==> src/rtl/dac_row_loader.sv <==
// Row-code batch loader: collects up to ROWS codes, presents them on IDAC and runs the start/finish
// toggle handshake with the DAC driver. Define DAC_LOADER_PINGPONG_EN for a second fill bank.
module dac_row_loader #(
    parameter int               ROWS     = 8,
    parameter int               CODE_W   = 12,
    parameter logic [CODE_W-1:0] PAD_CODE = '0
) (
    input  logic                           clk,
    input  logic                           rstn,
    input  logic                           wr_valid,
    input  logic [CODE_W-1:0]              wr_data,
    input  logic                           wr_last,
    output logic                           wr_ready,
    output logic [ROWS-1:0][CODE_W-1:0]    IDAC,
    output logic                           start,
    input  logic                           finish,
    output logic                           busy,
    output logic                           batch_done,
    output logic [15:0]                    batch_cnt
);

    localparam int ROW_W = (ROWS > 1) ? $clog2(ROWS) : 1;
    localparam int LEN_W = $clog2(ROWS + 1);
`ifdef DAC_LOADER_PINGPONG_EN
    localparam int NB = 2;
`else
    localparam int NB = 1;
`endif

    typedef enum logic [1:0] {S_FILL, S_LOAD, S_LAUNCH, S_WAIT} state_t;

    state_t                        r_state;
    state_t                        w_state_next;
    logic [CODE_W-1:0]             r_bank [NB][ROWS];
    logic [LEN_W-1:0]              r_len  [NB];
    logic [ROW_W-1:0]              r_fill_idx;
    logic                          r_wr_ready;
    logic                          r_start;
    logic                          r_busy;
    logic                          r_done;
    logic [15:0]                   r_cnt;
    logic [ROWS-1:0][CODE_W-1:0]   r_idac;
    logic [ROWS-1:0][CODE_W-1:0]   w_idac_next;
    logic                          w_acc;
    logic                          w_close;
    logic                          w_fin;
    logic                          w_go_load;
    logic                          w_do_load;
    logic                          w_do_launch;
    logic                          w_do_done;
    logic                          w_ready_next;
    logic                          w_wsel;
    logic                          w_lsel;

    assign w_acc   = wr_valid && r_wr_ready;
    assign w_close = w_acc && (wr_last || (r_fill_idx == ROW_W'(ROWS - 1)));
    assign w_fin   = (finish == r_start);

`ifdef DAC_LOADER_PINGPONG_EN
    logic r_wsel;
    logic r_pend;
    logic w_pend_next;

    // The bank not being filled is always the one that was closed last.
    assign w_wsel    = r_wsel;
    assign w_lsel    = ~r_wsel;
    assign w_go_load = r_pend | w_close;

    always_comb begin
        w_pend_next = r_pend;
        if (w_do_done)
            w_pend_next = 1'b0;
        else if (w_close && (r_state != S_FILL))
            w_pend_next = 1'b1;
    end

    assign w_ready_next = ~w_pend_next;

    always_ff @(posedge clk or negedge rstn) begin
        if (!rstn) begin
            r_wsel <= 1'b0;
            r_pend <= 1'b0;
        end else begin
            r_pend <= w_pend_next;
            if (w_close)
                r_wsel <= ~r_wsel;
        end
    end
`else
    assign w_wsel       = 1'b0;
    assign w_lsel       = 1'b0;
    assign w_go_load    = 1'b0;
    assign w_ready_next = (w_state_next == S_FILL);
`endif

    always_ff @(posedge clk or negedge rstn) begin
        if (!rstn)
            r_state <= S_FILL;
        else
            r_state <= w_state_next;
    end

    always_comb begin
        w_state_next = r_state;
        case (r_state)
            S_FILL:   if (w_close) w_state_next = S_LOAD;
            S_LOAD:   w_state_next = S_LAUNCH;
            S_LAUNCH: w_state_next = S_WAIT;
            S_WAIT:   if (w_fin) w_state_next = w_go_load ? S_LOAD : S_FILL;
            default:  w_state_next = S_FILL;
        endcase
    end

    always_comb begin
        w_do_load   = (r_state == S_LOAD);
        w_do_launch = (r_state == S_LAUNCH);
        w_do_done   = (r_state == S_WAIT) && w_fin;
    end

    // Data storage carries no reset; a bank is only read after a closing accept wrote its length.
    always_ff @(posedge clk) begin
        if (w_acc)
            r_bank[w_wsel][r_fill_idx] <= wr_data;
        if (w_close)
            r_len[w_wsel] <= LEN_W'(r_fill_idx) + LEN_W'(1);
    end

    genvar gi;
    generate
        for (gi = 0; gi < ROWS; gi++) begin : g_row
            assign w_idac_next[gi] = (LEN_W'(gi) < r_len[w_lsel]) ? r_bank[w_lsel][gi] : PAD_CODE;
        end
    endgenerate

    always_ff @(posedge clk or negedge rstn) begin
        if (!rstn) begin
            r_fill_idx <= '0;
            r_wr_ready <= 1'b0;
            r_start    <= 1'b0;
            r_busy     <= 1'b0;
            r_done     <= 1'b0;
            r_cnt      <= '0;
            r_idac     <= '0;
        end else begin
            r_wr_ready <= w_ready_next;
            if (w_close)
                r_fill_idx <= '0;
            else if (w_acc)
                r_fill_idx <= r_fill_idx + ROW_W'(1);
            if (w_do_load)
                r_idac <= w_idac_next;
            if (w_do_launch) begin
                r_start <= ~r_start;
                r_busy  <= 1'b1;
            end
            r_done <= w_do_done;
            if (w_do_done) begin
                r_busy <= 1'b0;
                r_cnt  <= r_cnt + 16'd1;
            end
        end
    end

    assign wr_ready   = r_wr_ready;
    assign IDAC       = r_idac;
    assign start      = r_start;
    assign busy       = r_busy;
    assign batch_done = r_done;
    assign batch_cnt  = r_cnt;

endmodule

==> config.mk <==
export PLATFORM = asap7
export DESIGN_NAME = dac_row_loader
export DESIGN_NICKNAME = d
export VERILOG_FILES = /design/src/rtl/dac_row_loader.sv
export SDC_FILE = /design/constraint.sdc
export NUM_CORES = 1
export LEC_CHECK = 0
export ABC_AREA = 1
export BUFFER_PORTS_ARGS = -buffer_cell BUFx2_ASAP7_75t_R
export CAP_MARGIN = 10
export CORE_MARGIN = 1
export CORE_UTILIZATION = 39
export CORNER = BC
export DETAILED_ROUTE_END_ITERATION = 8
export SETUP_SLACK_MARGIN = 30.0
export SLEW_MARGIN = 20
export SYNTH_ARGS = -nofsm -noshare
export SYNTH_HDL_FRONTEND = slang
export SYNTH_SLANG_ARGS = --single-unit
==> constraint.sdc <==
# times in ps, capacitances in fF
create_clock -name clk -period 180 [get_ports clk]
set_input_delay 18 -clock clk [delete_from_list [all_inputs] [get_ports clk]]
set_output_delay 18 -clock clk [all_outputs]
set_load 1 [all_outputs]
# Word-level counts from Yosys, hierarchy flattened
# Memories as Yosys holds them, arrays and structs flattened.
# Cells that the tools add are included.
# totals
ff_bits	121
mem_bits_rw	100
inputBits	17
out_inout_bits	116
word_cells	67
memories	2
# mem_list
name	depth	word_bits	read_ports	rd_clocked_by_memory_dff	write_ports	line	source
r_bank	1	96	1	0	1	34	logic [CODE_W-1:0] r_bank [NB][ROWS];
r_len	1	4	1	0	1	35	logic [LEN_W-1:0] r_len [NB];
# classes
addsub	3
order_cmp	10
n_eq_ne	5
n_mux	21
bitwise_logic	2
reduce_logical	9
# op_table
operator	count
two-way mux 12 bit	9
two-way mux 96 bit	1
demux 12 bit (select 3 bit)	1
adder 16 x 1 -> 16 bit, second input constant	1
less-than comparator 3 x 4 -> 1 bit, first input constant	4
less-than comparator 1 x 4 -> 1 bit, first input constant	2
less-than comparator 2 x 4 -> 1 bit, first input constant	2
case mux 2 bit (4 select lines)	1
two-way mux 3 bit	2
two-way mux 1 bit	5
adder 3 x 1 -> 4 bit, second input constant	1
equality test 2 bit, second input constant	2
greater-or-equal comparator 4 bit, second input constant	1
logical AND 1 bit	4
zero test 2 bit	2
less-than comparator 4 x 1 -> 1 bit, second input constant	1
two-way mux 2 bit	2
NOT 3 -> 4 bit	1
nonzero test 2 bit	2
adder 3 x 1 -> 3 bit, second input constant	1
equality test 3 bit, second input constant	1
equality test 2 x 1 -> 1 bit, second input constant	1
equality test 1 bit	1
logical OR 1 bit	1
NOT 1 bit	1

# Longest topological paths before layout
# Gate-level depths: netlist of the first run.
# logic_depth
word_depth	6
ltp_mapped	7

# Least setup slack after synthesis of the first run
# No wires, ideal clock.
# synth_path
kind	register -> register
from	register r_cnt[4] (netlist: batch_cnt[4])
to	register r_cnt[7] (netlist: batch_cnt[7])
setup_ps	14.7
arrival_time_ps	159.0
required_time_ps	165.3
slack_ps	6.3
stages_incl_launch_ff	6
n_path_buf	0
period_less_slack_ps	173.7
path_cell_list	DFFASRHQNx1 > NOR2x1 > NAND3x1 > NOR2x1 > NAND2x1 > XOR2x2
# synth_between
elab_chain_cells	1
# synth_rtl
item	line	source
start, declared	41	logic [15:0] r_cnt;
start signal, assigned	159	r_cnt <= r_cnt + 16'd1;
adder 16 x 1 -> 16 bit	159	
# No other way between the ends.
# A chain may end at the register's enable or synchronous reset.

# Final worst setup path of the first run
# layout_path
from	register r_state[0]
to	register r_idac (netlist bit IDAC[70])
# layout_between
elab_chain_cells	1
# layout_rtl
item	line	source
start, declared	32	state_t r_state;
start signal, assigned	100	r_state <= w_state_next;
equality test 2 x 1 -> 1 bit	115	w_do_load = (r_state == S_LOAD);
end signal, assigned	151	r_idac <= w_idac_next;
end, declared	42	logic [ROWS-1:0][CODE_W-1:0] r_idac;
# No other way between the ends.

==> results of run 1 <==
[layer usage]
layer | vias to the layer above | GRT usage (%) | part of all wire (%)
M7 | - | 0 | 0
M6 | 0 | 0 | 0
M1 | 3973 | - | -
M3 | 464 | 19.27 | 50
M5 | 0 | 1.796 | 2.6
M4 | 114 | 1.786 | 7.0
M2 | 5692 | 21.33 | 40
[logic make-up (layout without fill, tap and decap cells)]
| logic type | Yosys count | after routing | share of synthesized area (%) |
|---|---|---|---|
| other | 1 | 121 | 0.03180 |
| AND/OR/NAND/NOR | 268 | 269 | 18.27 |
| AO/OA/AOI/OAI | 216 | 217 | 15.58 |
| XOR/XNOR | 12 | 12 | 1.431 |
| flip-flops | 221 | 221 | 54.55 |
| buffers and inverters | 275 | 697 | 10.13 |
[final cells by class]
| class | instances | area, µm² | share of cell area [%] |
|---|---|---|---|
| clock buffer | 45 | 6.998 | 3.525 |
| clock inverter | 3 | 0.2479 | 0.1249 |
| inverter | 228 | 10.34 | 5.207 |
| multi-input combinational | 498 | 54.37 | 27.39 |
| sequential | 221 | 75.03 | 37.79 |
| tap | 138 | 4.024 | 2.027 |
| tie | 121 | 5.293 | 2.666 |
| timing repair buffer | 420 | 42.08 | 21.20 |
| timing repair inverter | 1 | 0.1458 | 0.07344 |
[power by group]
group / switching, mW / total [mW] / internal (mW) / leakage, nW
sequential: 0.263 / 2.84 / 2.58 / 28.5
clock: 0.688 / 1.67 / 0.983 / 6.13
combinational: 1.87 / 3.97 / 2.10 / 91.3
[sequential cells by signal, indices dropped and copies added, names as in the netlist]
signal      cells
busy            1
start           1
batch_cnt      16
r_state         2
r_len           4
wr_ready        1
IDAC           96
batch_done      1
r_bank         96
r_fill_idx      3
[worst max-delay path: stages, from the launching register on]
cell and delay [ps]:
DFFASRHQNx1_ASAP7_75t_R 44, BUFx3_ASAP7_75t_R 19, NOR2x2_ASAP7_75t_R 18, BUFx6f_ASAP7_75t_R 22, BUFx6f_ASAP7_75t_R 14, BUFx6f_ASAP7_75t_R 10, AND3x1_ASAP7_75t_R 18, AO21x1_ASAP7_75t_R 12
[timing repair]
item | in CTS | in global routing
gates cloned | 32 | 0
gates resized for setup | 245 | 79
hold buffers | 60 | 0
hold endpoints to repair | 152 | 0
setup endpoints to repair | 320 | 326
setup buffers | 110 | 39
pin swaps | 31 | 15
[cell usage after synthesis (2+ instances only)]
cell type                number  area share (%)
AND2x2_ASAP7_75t_R            8            0.51
AND3x1_ASAP7_75t_R           62             3.9
AND3x4_ASAP7_75t_R            2            0.30
AO21x1_ASAP7_75t_R          150             9.5
AO22x1_ASAP7_75t_R           14             1.3
AOI21x1_ASAP7_75t_R           4            0.34
BUFx2_ASAP7_75t_R            32             1.7
BUFx3_ASAP7_75t_R             9            0.57
BUFx4f_ASAP7_75t_R            4            0.34
BUFx6f_ASAP7_75t_R            2            0.21
DFFASRHQNx1_ASAP7_75t_R     121              33
DFFHQNx1_ASAP7_75t_R        100              21
INVx1_ASAP7_75t_R           222             7.1
INVx2_ASAP7_75t_R             6            0.25
NAND2x1_ASAP7_75t_R          47             3.0
NAND2x2_ASAP7_75t_R          12             1.3
NAND3x1_ASAP7_75t_R           6            0.70
NOR2x1_ASAP7_75t_R          124             7.9
NOR2x2_ASAP7_75t_R            3            0.32
OA21x2_ASAP7_75t_R           20             1.5
OAI21x1_ASAP7_75t_R           3            0.25
OAI22x1_ASAP7_75t_R          24             2.5
XOR2x1_ASAP7_75t_R            3            0.38
XOR2x2_ASAP7_75t_R            9             1.0
[per-stage QoR]
step | cells | instance area (µm²) | utilization, % | total power [mW]
3_5_place_dp | 1386 | 158.5 | 45.40 | 5.475
5_1_grt | 1675 | 198.5 | 56.87 | 8.746
2_1_floorplan | 1113 | 145.2 | - | 4.987
4_1_cts | 1636 | 190.6 | 54.60 | 8.229
6_report | 1675 | 198.5 | 56.87 | 8.484
3_3_place_gp | 1386 | 158.5 | 45.40 | 5.460
[worst paths after layout]
check / start / end / slack [ps] / depth (start not counted)
setup / recovery: r_state[0] / IDAC[70] / 5 / 7
hold / removal: rstn / IDAC[88] / 4 / 5
setup reg to reg: r_state[0] / IDAC[70] / 5 / 7
hold reg to reg: IDAC[78] / IDAC[78] / 41 / 1
max in group asynchronous: rstn / IDAC[93] / 115 / 6
min in group clk: finish / batch_done / 4 / 6
[cell usage in the layout (no fill, tap or decap), types with 18 or more instances in the layout]
cell,count
NOR2x2_ASAP7_75t_R,61
INVx1_ASAP7_75t_R,209
BUFx2_ASAP7_75t_R,88
TIEHIx1_ASAP7_75t_R,121
BUFx3_ASAP7_75t_R,268
DFFHQNx1_ASAP7_75t_R,100
DFFASRHQNx1_ASAP7_75t_R,121
NOR2x1_ASAP7_75t_R,67
INVx2_ASAP7_75t_R,18
AO21x1_ASAP7_75t_R,150
OA21x2_ASAP7_75t_R,21
BUFx6f_ASAP7_75t_R,49
OAI22x1_ASAP7_75t_R,24
AND3x1_ASAP7_75t_R,62
NAND2x2_ASAP7_75t_R,47
BUFx8_ASAP7_75t_R,28
==> reports/summary.md, run 1 <==
### Run status
- result of the run: finished clean

### Pwr
- power density relative to cell area: 42730 nW/µm²
- Max VDD drop: 8.658 mV
- static leakage: 126.0 nW

### Timing
- unrepaired setup endpoints after global routing: yes
- max-slew violations: 0
- final critical-path share of the clock period: 97.13%
- summed negative setup slack over all endpoints: 0 ps
- worst slack on hold paths: 3.888 ps
- f_max: 5720 MHz
- crit path setup slack, layout: 5.166 ps
- Final min period: 174.8 ps
- Max-slew headroom: 64.09%
- final setup violation count: 0
- maximum clock skew at final layout: 6.356 ps
- final-report hold violation count: 0
- actual transition at the worst max-transition pin: 114.9 ps

### Clock network
- cell chosen for the clock root: BUFx4_ASAP7_75t_R
- clock tree from TritonCTS: done
- H-Tree Depth: 1
- maximum clock insertion buffer count: 3
- CTS clk-pin slew, worst paths: 13 ps
- number of sinks on the clock net: 221
- source-to-sink clock delay at the later pin of the worst-skew pair: 74 ps
- Num CTS Buffers: 26

### Global route
- wire length of the first global-routing pass: 4.992 mm
- number of global-route vias before repair: 9445
- global router's overall resource usage: 9.098%
- global-route congestion overflow total: 0
- largest net degree at the start of global routing: 24

### Cells and area
- number of nets in the finished design: 1534
- ratio of cells with drive above 1 in the final layout: 41.77%
- antenna cells: 0
- relative area change from synthesis to final layout: 44.34%
- number of fillers in the final layout: 1809

### Drt
- wirelength, routed: 3.266 mm
- routed wl M3: 1.642 mm
- number of vias after detailed routing: 10243
- number of design-rule violations left by the first detailed-router iteration: 175
- residual antenna-violating net count after detailed routing: 0
- via-per-instance ratio: 6.115
- detailed-routing wirelength on M2: 1.308 mm
- DRC violation count after routing: 0
- first-pass iteration count of the detailed router: 4
- M4 WL: 229 µm
- routed len/inst: 1.950 µm

### Logic synthesis
- most used flip-flop cell after synthesis: DFFASRHQNx1_ASAP7_75t_R
- FF+latch count, synth: 221
- Syn Area/Cell: 0.1385 µm²
- Synth Instances: 993
- post-synthesis cell area: 137.5 µm²
- proportion of synthesized flip-flops having asynchronous set or reset: 54.75%
- library cells used by synthesis: 30
- number of warning messages in the yosys log: 1
- sequential share of the synthesized area: 54.55%

### Die
- core footprint: 349.1 µm²
- Die Height: 20.78 µm
- overall die area: 431.7 µm²
- number of top-level pins: 133
- Rows: 69
- Die Width: 20.78 µm
- initial core utilization: 39.40%

### Flow run
- total of max-cap violations: 0

### Worst setup path
- critical path data required time: 238 ps
- endpoint class of the critical path: register
- start-to-end type of the worst setup path: reg2reg
- largest fanout of any net on the critical path: 7
- data arrival time of the critical path: 232 ps
- category of the worst setup path launch point: register

### Placement
- DP Wirelength: 1.942 mm
- dpl ws: 7.421 ps
- quantity of I/O buffers inserted on ports: 132
- gpl congestion: 0.5638

### Hold path
- worst min-delay path category: in2async

Note: power is estimated with default switching activity, not from simulation.
==> run 2: changes to the inputs <==
--- a/config.mk
+++ b/config.mk
@@ -6,12 +6,12 @@
 export NUM_CORES = 1
 export LEC_CHECK = 0
 export ABC_AREA = 1
-export BUFFER_PORTS_ARGS = -buffer_cell BUFx2_ASAP7_75t_R
 export CAP_MARGIN = 10
 export CORE_MARGIN = 1
 export CORE_UTILIZATION = 39
 export CORNER = BC
 export DETAILED_ROUTE_END_ITERATION = 8
+export DONT_BUFFER_PORTS = 1
 export SETUP_SLACK_MARGIN = 30.0
 export SLEW_MARGIN = 20
 export SYNTH_ARGS = -nofsm -noshare
==> reports/summary.md, run 2 (synthesized netlist as in run 1, its figures left out) <==
### Run status
- result of the run: finished clean

### Worst setup path
- endpoint class of the critical path: register
- critical path data required time: 237 ps
- category of the worst setup path launch point: register
- data arrival time of the critical path: 228 ps
- FF-to-FF setup slack: 9 ps
- largest fanout of any net on the critical path: 8
- launching point of the worst reg2reg path: r_state[0]
- start-to-end type of the worst setup path: reg2reg
- r2r worst-path depth: 5
- worst reg2reg path endpoint: IDAC[89]

### Placement
- quantity of I/O buffers inserted on ports: 0
- DP Wirelength: 1.844 mm
- gpl congestion: 0.5597

### Pwr
- fraction of power consumed by the clock network: 20.4%
- power density relative to cell area: 42990 nW/µm²
- Sw Pwr: 2.694 mW
- Max VDD drop: 8.414 mV
- proportion of total power due to net switching: 34.45%
- combinational fraction of design power: 43.2%
- total internal power: 5.127 mW
- static leakage: 108.2 nW
- register share of total power: 36.4%
- post-route total power: 7.822 mW

### Die
- Die Width: 20.78 µm
- number of top-level pins: 133
- overall die area: 431.7 µm²
- initial core utilization: 39.40%
- Die Height: 20.78 µm
- core footprint: 349.1 µm²
- Rows: 69

### Clock network
- Num CTS Buffers: 26
- CTS clk-pin slew, worst paths: 13 ps
- number of sinks on the clock net: 221
- cell chosen for the clock root: BUFx4_ASAP7_75t_R
- source-to-sink clock delay at the later pin of the worst-skew pair: 74 ps
- H-Tree Depth: 1
- clock tree from TritonCTS: done
- maximum clock insertion buffer count: 3

### Hold path
- sink of the worst hold path: r_bank[0][42]
- worst min-delay path category: in2reg
- Worst Min Path Start: wr_data[6]
- number of stages on the worst hold path: 3

### Global route
- global-route congestion overflow total: 0
- largest net degree at the start of global routing: 122
- GR peak layer: M2
- global-route track usage on M2: 21.32%
- global router's overall resource usage: 8.874%
- wire length of the first global-routing pass: 4.845 mm
- M4 capacity usage during global routing: 2.021%
- M3 global-route usage: 18.01%
- number of global-route vias before repair: 8682

### Drt
- number of vias after detailed routing: 9397
- first-pass iteration count of the detailed router: 4
- number of design-rule violations left by the first detailed-router iteration: 124
- routed len/inst: 2.148 µm
- wirelength, routed: 3.173 mm
- DRC violation count after routing: 0
- residual antenna-violating net count after detailed routing: 0
- via-per-instance ratio: 6.362

### Timing
- Final min period: 170.6 ps
- f_max: 5861 MHz
- final critical-path share of the clock period: 94.80%
- max-slew violations: 0
- actual transition at the worst max-transition pin: 240.6 ps
- summed negative setup slack over all endpoints: 0 ps
- Max-slew headroom: 24.82%
- final-report hold violation count: 0
- final setup violation count: 0
- unrepaired setup endpoints after global routing: yes
- maximum clock skew at final layout: 5.714 ps

### Cells and area
- post-layout util: 52.12%
- relative area change from synthesis to final layout: 32.29%
- most used cells in the layout excluding fill and tap cells: INVx1_ASAP7_75t_R, AO21x1_ASAP7_75t_R, DFFASRHQNx1_ASAP7_75t_R, TIEHIx1_ASAP7_75t_R, DFFHQNx1_ASAP7_75t_R
- number of nets in the finished design: 1336
- antenna cells: 0
- ratio of cells with drive above 1 in the final layout: 34.20%
- most common cell after layout, fill and taps aside: INVx1_ASAP7_75t_R

### Flow run
- total of max-cap violations: 0

[run 2: cell types whose count changed in the layout (fill, tap and decap cells not counted), sizes merged]
| cell | previous run | this run |
|---|---|---|
| INV | 232 | 230 |
| CKINVDC | 0 | 1 |
| BUF | 465 | 268 |
[run 2: layout make-up]
class                           count  area, µm²
Inverter                          228      10.35
Clock inverter                      2     0.3645
Fill cell                        1781      167.1
Tie cell                          121      5.293
Clock buffer                       46      6.721
Sequential cell                   221      75.03
Tap cell                          138      4.024
Multi-Input combinational cell    498      54.97
Timing Repair inverter              1     0.1166
Timing Repair Buffer              222      25.08
[run 2: critical path: stages, from the launching register on]
cell	delay [ps]
DFFASRHQNx1_ASAP7_75t_R	55
NOR2x2_ASAP7_75t_R	25
BUFx6f_ASAP7_75t_R	20
BUFx24_ASAP7_75t_R	19
AND3x1_ASAP7_75t_R	19
AO21x1_ASAP7_75t_R	12
[run 2: worst max path at each step]
stage                  from           end  slack [ps]  cells past startpoint
6_report         r_state[0]      IDAC[89]           9                      5
5_1_grt          r_state[0]      IDAC[89]           5                      5
4_1_cts               start         start          11                      2
3_5_place_dp     r_state[0]  batch_cnt[6]           8                      6
3_3_place_gp     r_state[0]  batch_cnt[4]          11                      5
2_1_floorplan  batch_cnt[2]  batch_cnt[7]           9                      5
[run 2: metrics by stage]
stage | setup slack (ps) | hold WS, ps | cell area [µm²] | std cells
3_5_place_dp | 7.502 | 8.989 | 147.8 | 1244
4_1_cts | 11.28 | 0.1115 | 176.4 | 1463
2_1_floorplan | 9.489 | 1.097 | 145.2 | 1113
3_3_place_gp | 10.80 | 8.978 | 147.8 | 1244
6_report | 9.368 | 4.846 | 181.9 | 1477
5_1_grt | 4.521 | 0.4983 | 181.9 | 1477
[run 2: layer usage]
layer,wire [µm],vias up
M1,-,3577
M2,1283,5258
M3,1554,448
M4,236,114
M5,99,0
M6,0,0
M7,0,-
[run 2: power by group through the flow]
stage	clock (mW)	combinational, mW	sequential [mW]
floorplan	0	2.12	2.87
global placement	0	2.30	2.88
detailed placement	0	2.31	2.88
CTS	1.61	3.19	2.82
global route	1.68	3.53	2.87
finish	1.60	3.38	2.84
[run 2: what timing repair did]
item                       in CTS  in global routing
hold endpoints to repair      224                  2
setup endpoints to repair     252                295
pin swaps                      41                 29
gates cloned                   33                  1
hold buffers                   78                  1
setup buffers                  60                 12
==> run 3: changes to the inputs <==
--- a/config.mk
+++ b/config.mk
@@ -7,6 +7,7 @@
 export LEC_CHECK = 0
 export ABC_AREA = 1
 export CAP_MARGIN = 10
+export CORE_ASPECT_RATIO = 1.25
 export CORE_MARGIN = 1
 export CORE_UTILIZATION = 39
 export CORNER = BC
==> reports/summary.md, run 3 (synthesized netlist as in run 1, its figures left out) <==
### Run status
- result of the run: finished clean

### Cells and area
- most common cell after layout, fill and taps aside: INVx1_ASAP7_75t_R
- post-layout util: 52.23%
- relative area change from synthesis to final layout: 32.16%
- number of nets in the finished design: 1334
- number of fillers in the final layout: 1816
- ratio of cells with drive above 1 in the final layout: 33.63%
- antenna cells: 0
- most used cells in the layout excluding fill and tap cells: INVx1_ASAP7_75t_R, AO21x1_ASAP7_75t_R, DFFASRHQNx1_ASAP7_75t_R, TIEHIx1_ASAP7_75t_R, DFFHQNx1_ASAP7_75t_R

### Clock network
- maximum clock insertion buffer count: 3
- cell chosen for the clock root: BUFx4_ASAP7_75t_R
- Num CTS Buffers: 25
- source-to-sink clock delay at the later pin of the worst-skew pair: 72 ps
- clock tree from TritonCTS: done
- number of sinks on the clock net: 221
- H-Tree Depth: 1
- CTS clk-pin slew, worst paths: 13 ps

### Pwr
- static leakage: 108.6 nW
- fraction of power consumed by the clock network: 20.2%
- proportion of total power due to net switching: 34.40%
- total internal power: 5.076 mW
- Max VDD drop: 9.627 mV
- Sw Pwr: 2.662 mW
- power density relative to cell area: 42570 nW/µm²
- register share of total power: 36.7%
- combinational fraction of design power: 43.1%

### Worst setup path
- worst reg2reg path endpoint: IDAC[91]
- Critical Path Slowest Stage Cell: DFFASRHQNx1_ASAP7_75t_R
- total buffers and inverters traversed by the critical path: 3
- delay-heaviest family, CP: flip-flops
- r2r worst-path depth: 6
- Cell Chain, Critical Path: NOR2x2 > BUFx6f > BUFx12f > BUFx12f > AND3x1 > AO21x1
- endpoint class of the critical path: register
- launching point of the worst reg2reg path: r_state[0]
- Crit path top cell by count: BUFx12f_ASAP7_75t_R
- start-to-end type of the worst setup path: reg2reg
- critical path data required time: 236 ps
- largest fanout of any net on the critical path: 7
- CP peak stage delay: 54 ps
- data arrival time of the critical path: 225 ps
- FF-to-FF setup slack: 11 ps
- source of the critical timing path: r_state[0]
- category of the worst setup path launch point: register

### Drt
- wirelength, routed: 3.269 mm
- routed len/inst: 2.195 µm
- first-pass iteration count of the detailed router: 4
- residual antenna-violating net count after detailed routing: 0
- via-per-instance ratio: 6.305
- DRC violation count after routing: 0
- number of design-rule violations left by the first detailed-router iteration: 179
- number of vias after detailed routing: 9388

### Timing
- final critical-path share of the clock period: 93.98%
- summed negative setup slack over all endpoints: 0 ps
- Final min period: 169.2 ps
- f_max: 5911 MHz
- final-report hold violation count: 0
- unrepaired setup endpoints after global routing: yes
- max-slew violations: 0
- crit path setup slack, layout: 10.84 ps
- Max-slew headroom: 39.26%
- final setup violation count: 0
- actual transition at the worst max-transition pin: 194.4 ps
- maximum clock skew at final layout: 4.614 ps

### Placement
- gpl congestion: 0.5561
- DP Wirelength: 1.865 mm
- dpl ws: 7.440 ps
- quantity of I/O buffers inserted on ports: 0

### Die
- Die Width: 18.80 µm
- initial core utilization: 39.52%
- Die Height: 23.00 µm
- overall die area: 432.2 µm²
- core footprint: 348.0 µm²
- number of top-level pins: 133
- Rows: 77

### Global route
- global router's overall resource usage: 9.119%
- global-route congestion overflow total: 0
- number of global-route vias before repair: 8590
- wire length of the first global-routing pass: 4.895 mm
- largest net degree at the start of global routing: 122

### Hold path
- worst min-delay path category: in2async

### Flow run
- total of max-cap violations: 0

run 3: how the worst max path moves through the flow:
stage,endpoint,slack [ps],cells past startpoint
2_1_floorplan,batch_cnt[7],9,5
3_3_place_gp,IDAC[48],8,6
3_5_place_dp,batch_cnt[4],7,5
4_1_cts,start,10,2
5_1_grt,IDAC[57],5,7
6_report,IDAC[91],11,6
run 3: metrics by stage:
step | hold slack, ps | area [µm²] | power (mW) | std cells
2_1_floorplan | 1.097 | 145.2 | 4.987 | 1113
3_3_place_gp | 8.978 | 147.8 | 5.155 | 1260
3_5_place_dp | 9.017 | 147.8 | 5.169 | 1260
4_1_cts | 1.076 | 176.3 | 7.622 | 1471
5_1_grt | 1.015 | 181.8 | 7.983 | 1489
6_report | 2.710 | 181.8 | 7.737 | 1489
run 3: worst min-delay path: cells and delay by family:
kind | cells | cell delay (ps)
buf+inv | 5 | 82
run 3: cell type report:
type / count / area [µm²] / area share (%)
Tap cell: 154 / 4.491 / 2.471
Sequential cell: 221 / 75.03 / 41.28
Clock buffer: 45 / 6.605 / 3.634
Inverter: 228 / 10.41 / 5.727
Multi-Input combinational cell: 499 / 54.86 / 30.18
Tie cell: 121 / 5.293 / 2.912
Timing Repair Buffer: 221 / 25.08 / 13.80
run 3: timing repair:
action	CTS	global route
hold buffers	76	0
cloned	37	2
pin swaps	42	28
setup endpoints to repair	252	265
setup buffers	53	16
hold endpoints to repair	239	0
run 3: per-layer routing:
layer / share of wire [%] / wire length, µm / global-route usage (%) / vias to the layer above
M7: 0 / 0 / 0 / -
M6: 0 / 0 / 0 / 0
M5: 2.7 / 87 / 1.947 / 0
M4: 7.8 / 255 / 2.039 / 100
M3: 52 / 1706 / 19.83 / 474
M2: 37 / 1219 / 20.48 / 5243
M1: - / - / - / 3571
run 3: power groups by stage:
stage          clock (mW)  sequential (mW)  combinational [mW]
2_1_floorplan           0             2.87                2.12
3_3_place_gp            0             2.88                2.27
3_5_place_dp            0             2.88                2.29
4_1_cts              1.58             2.83                3.22
5_1_grt              1.64             2.86                3.48
6_report             1.56             2.84                3.34
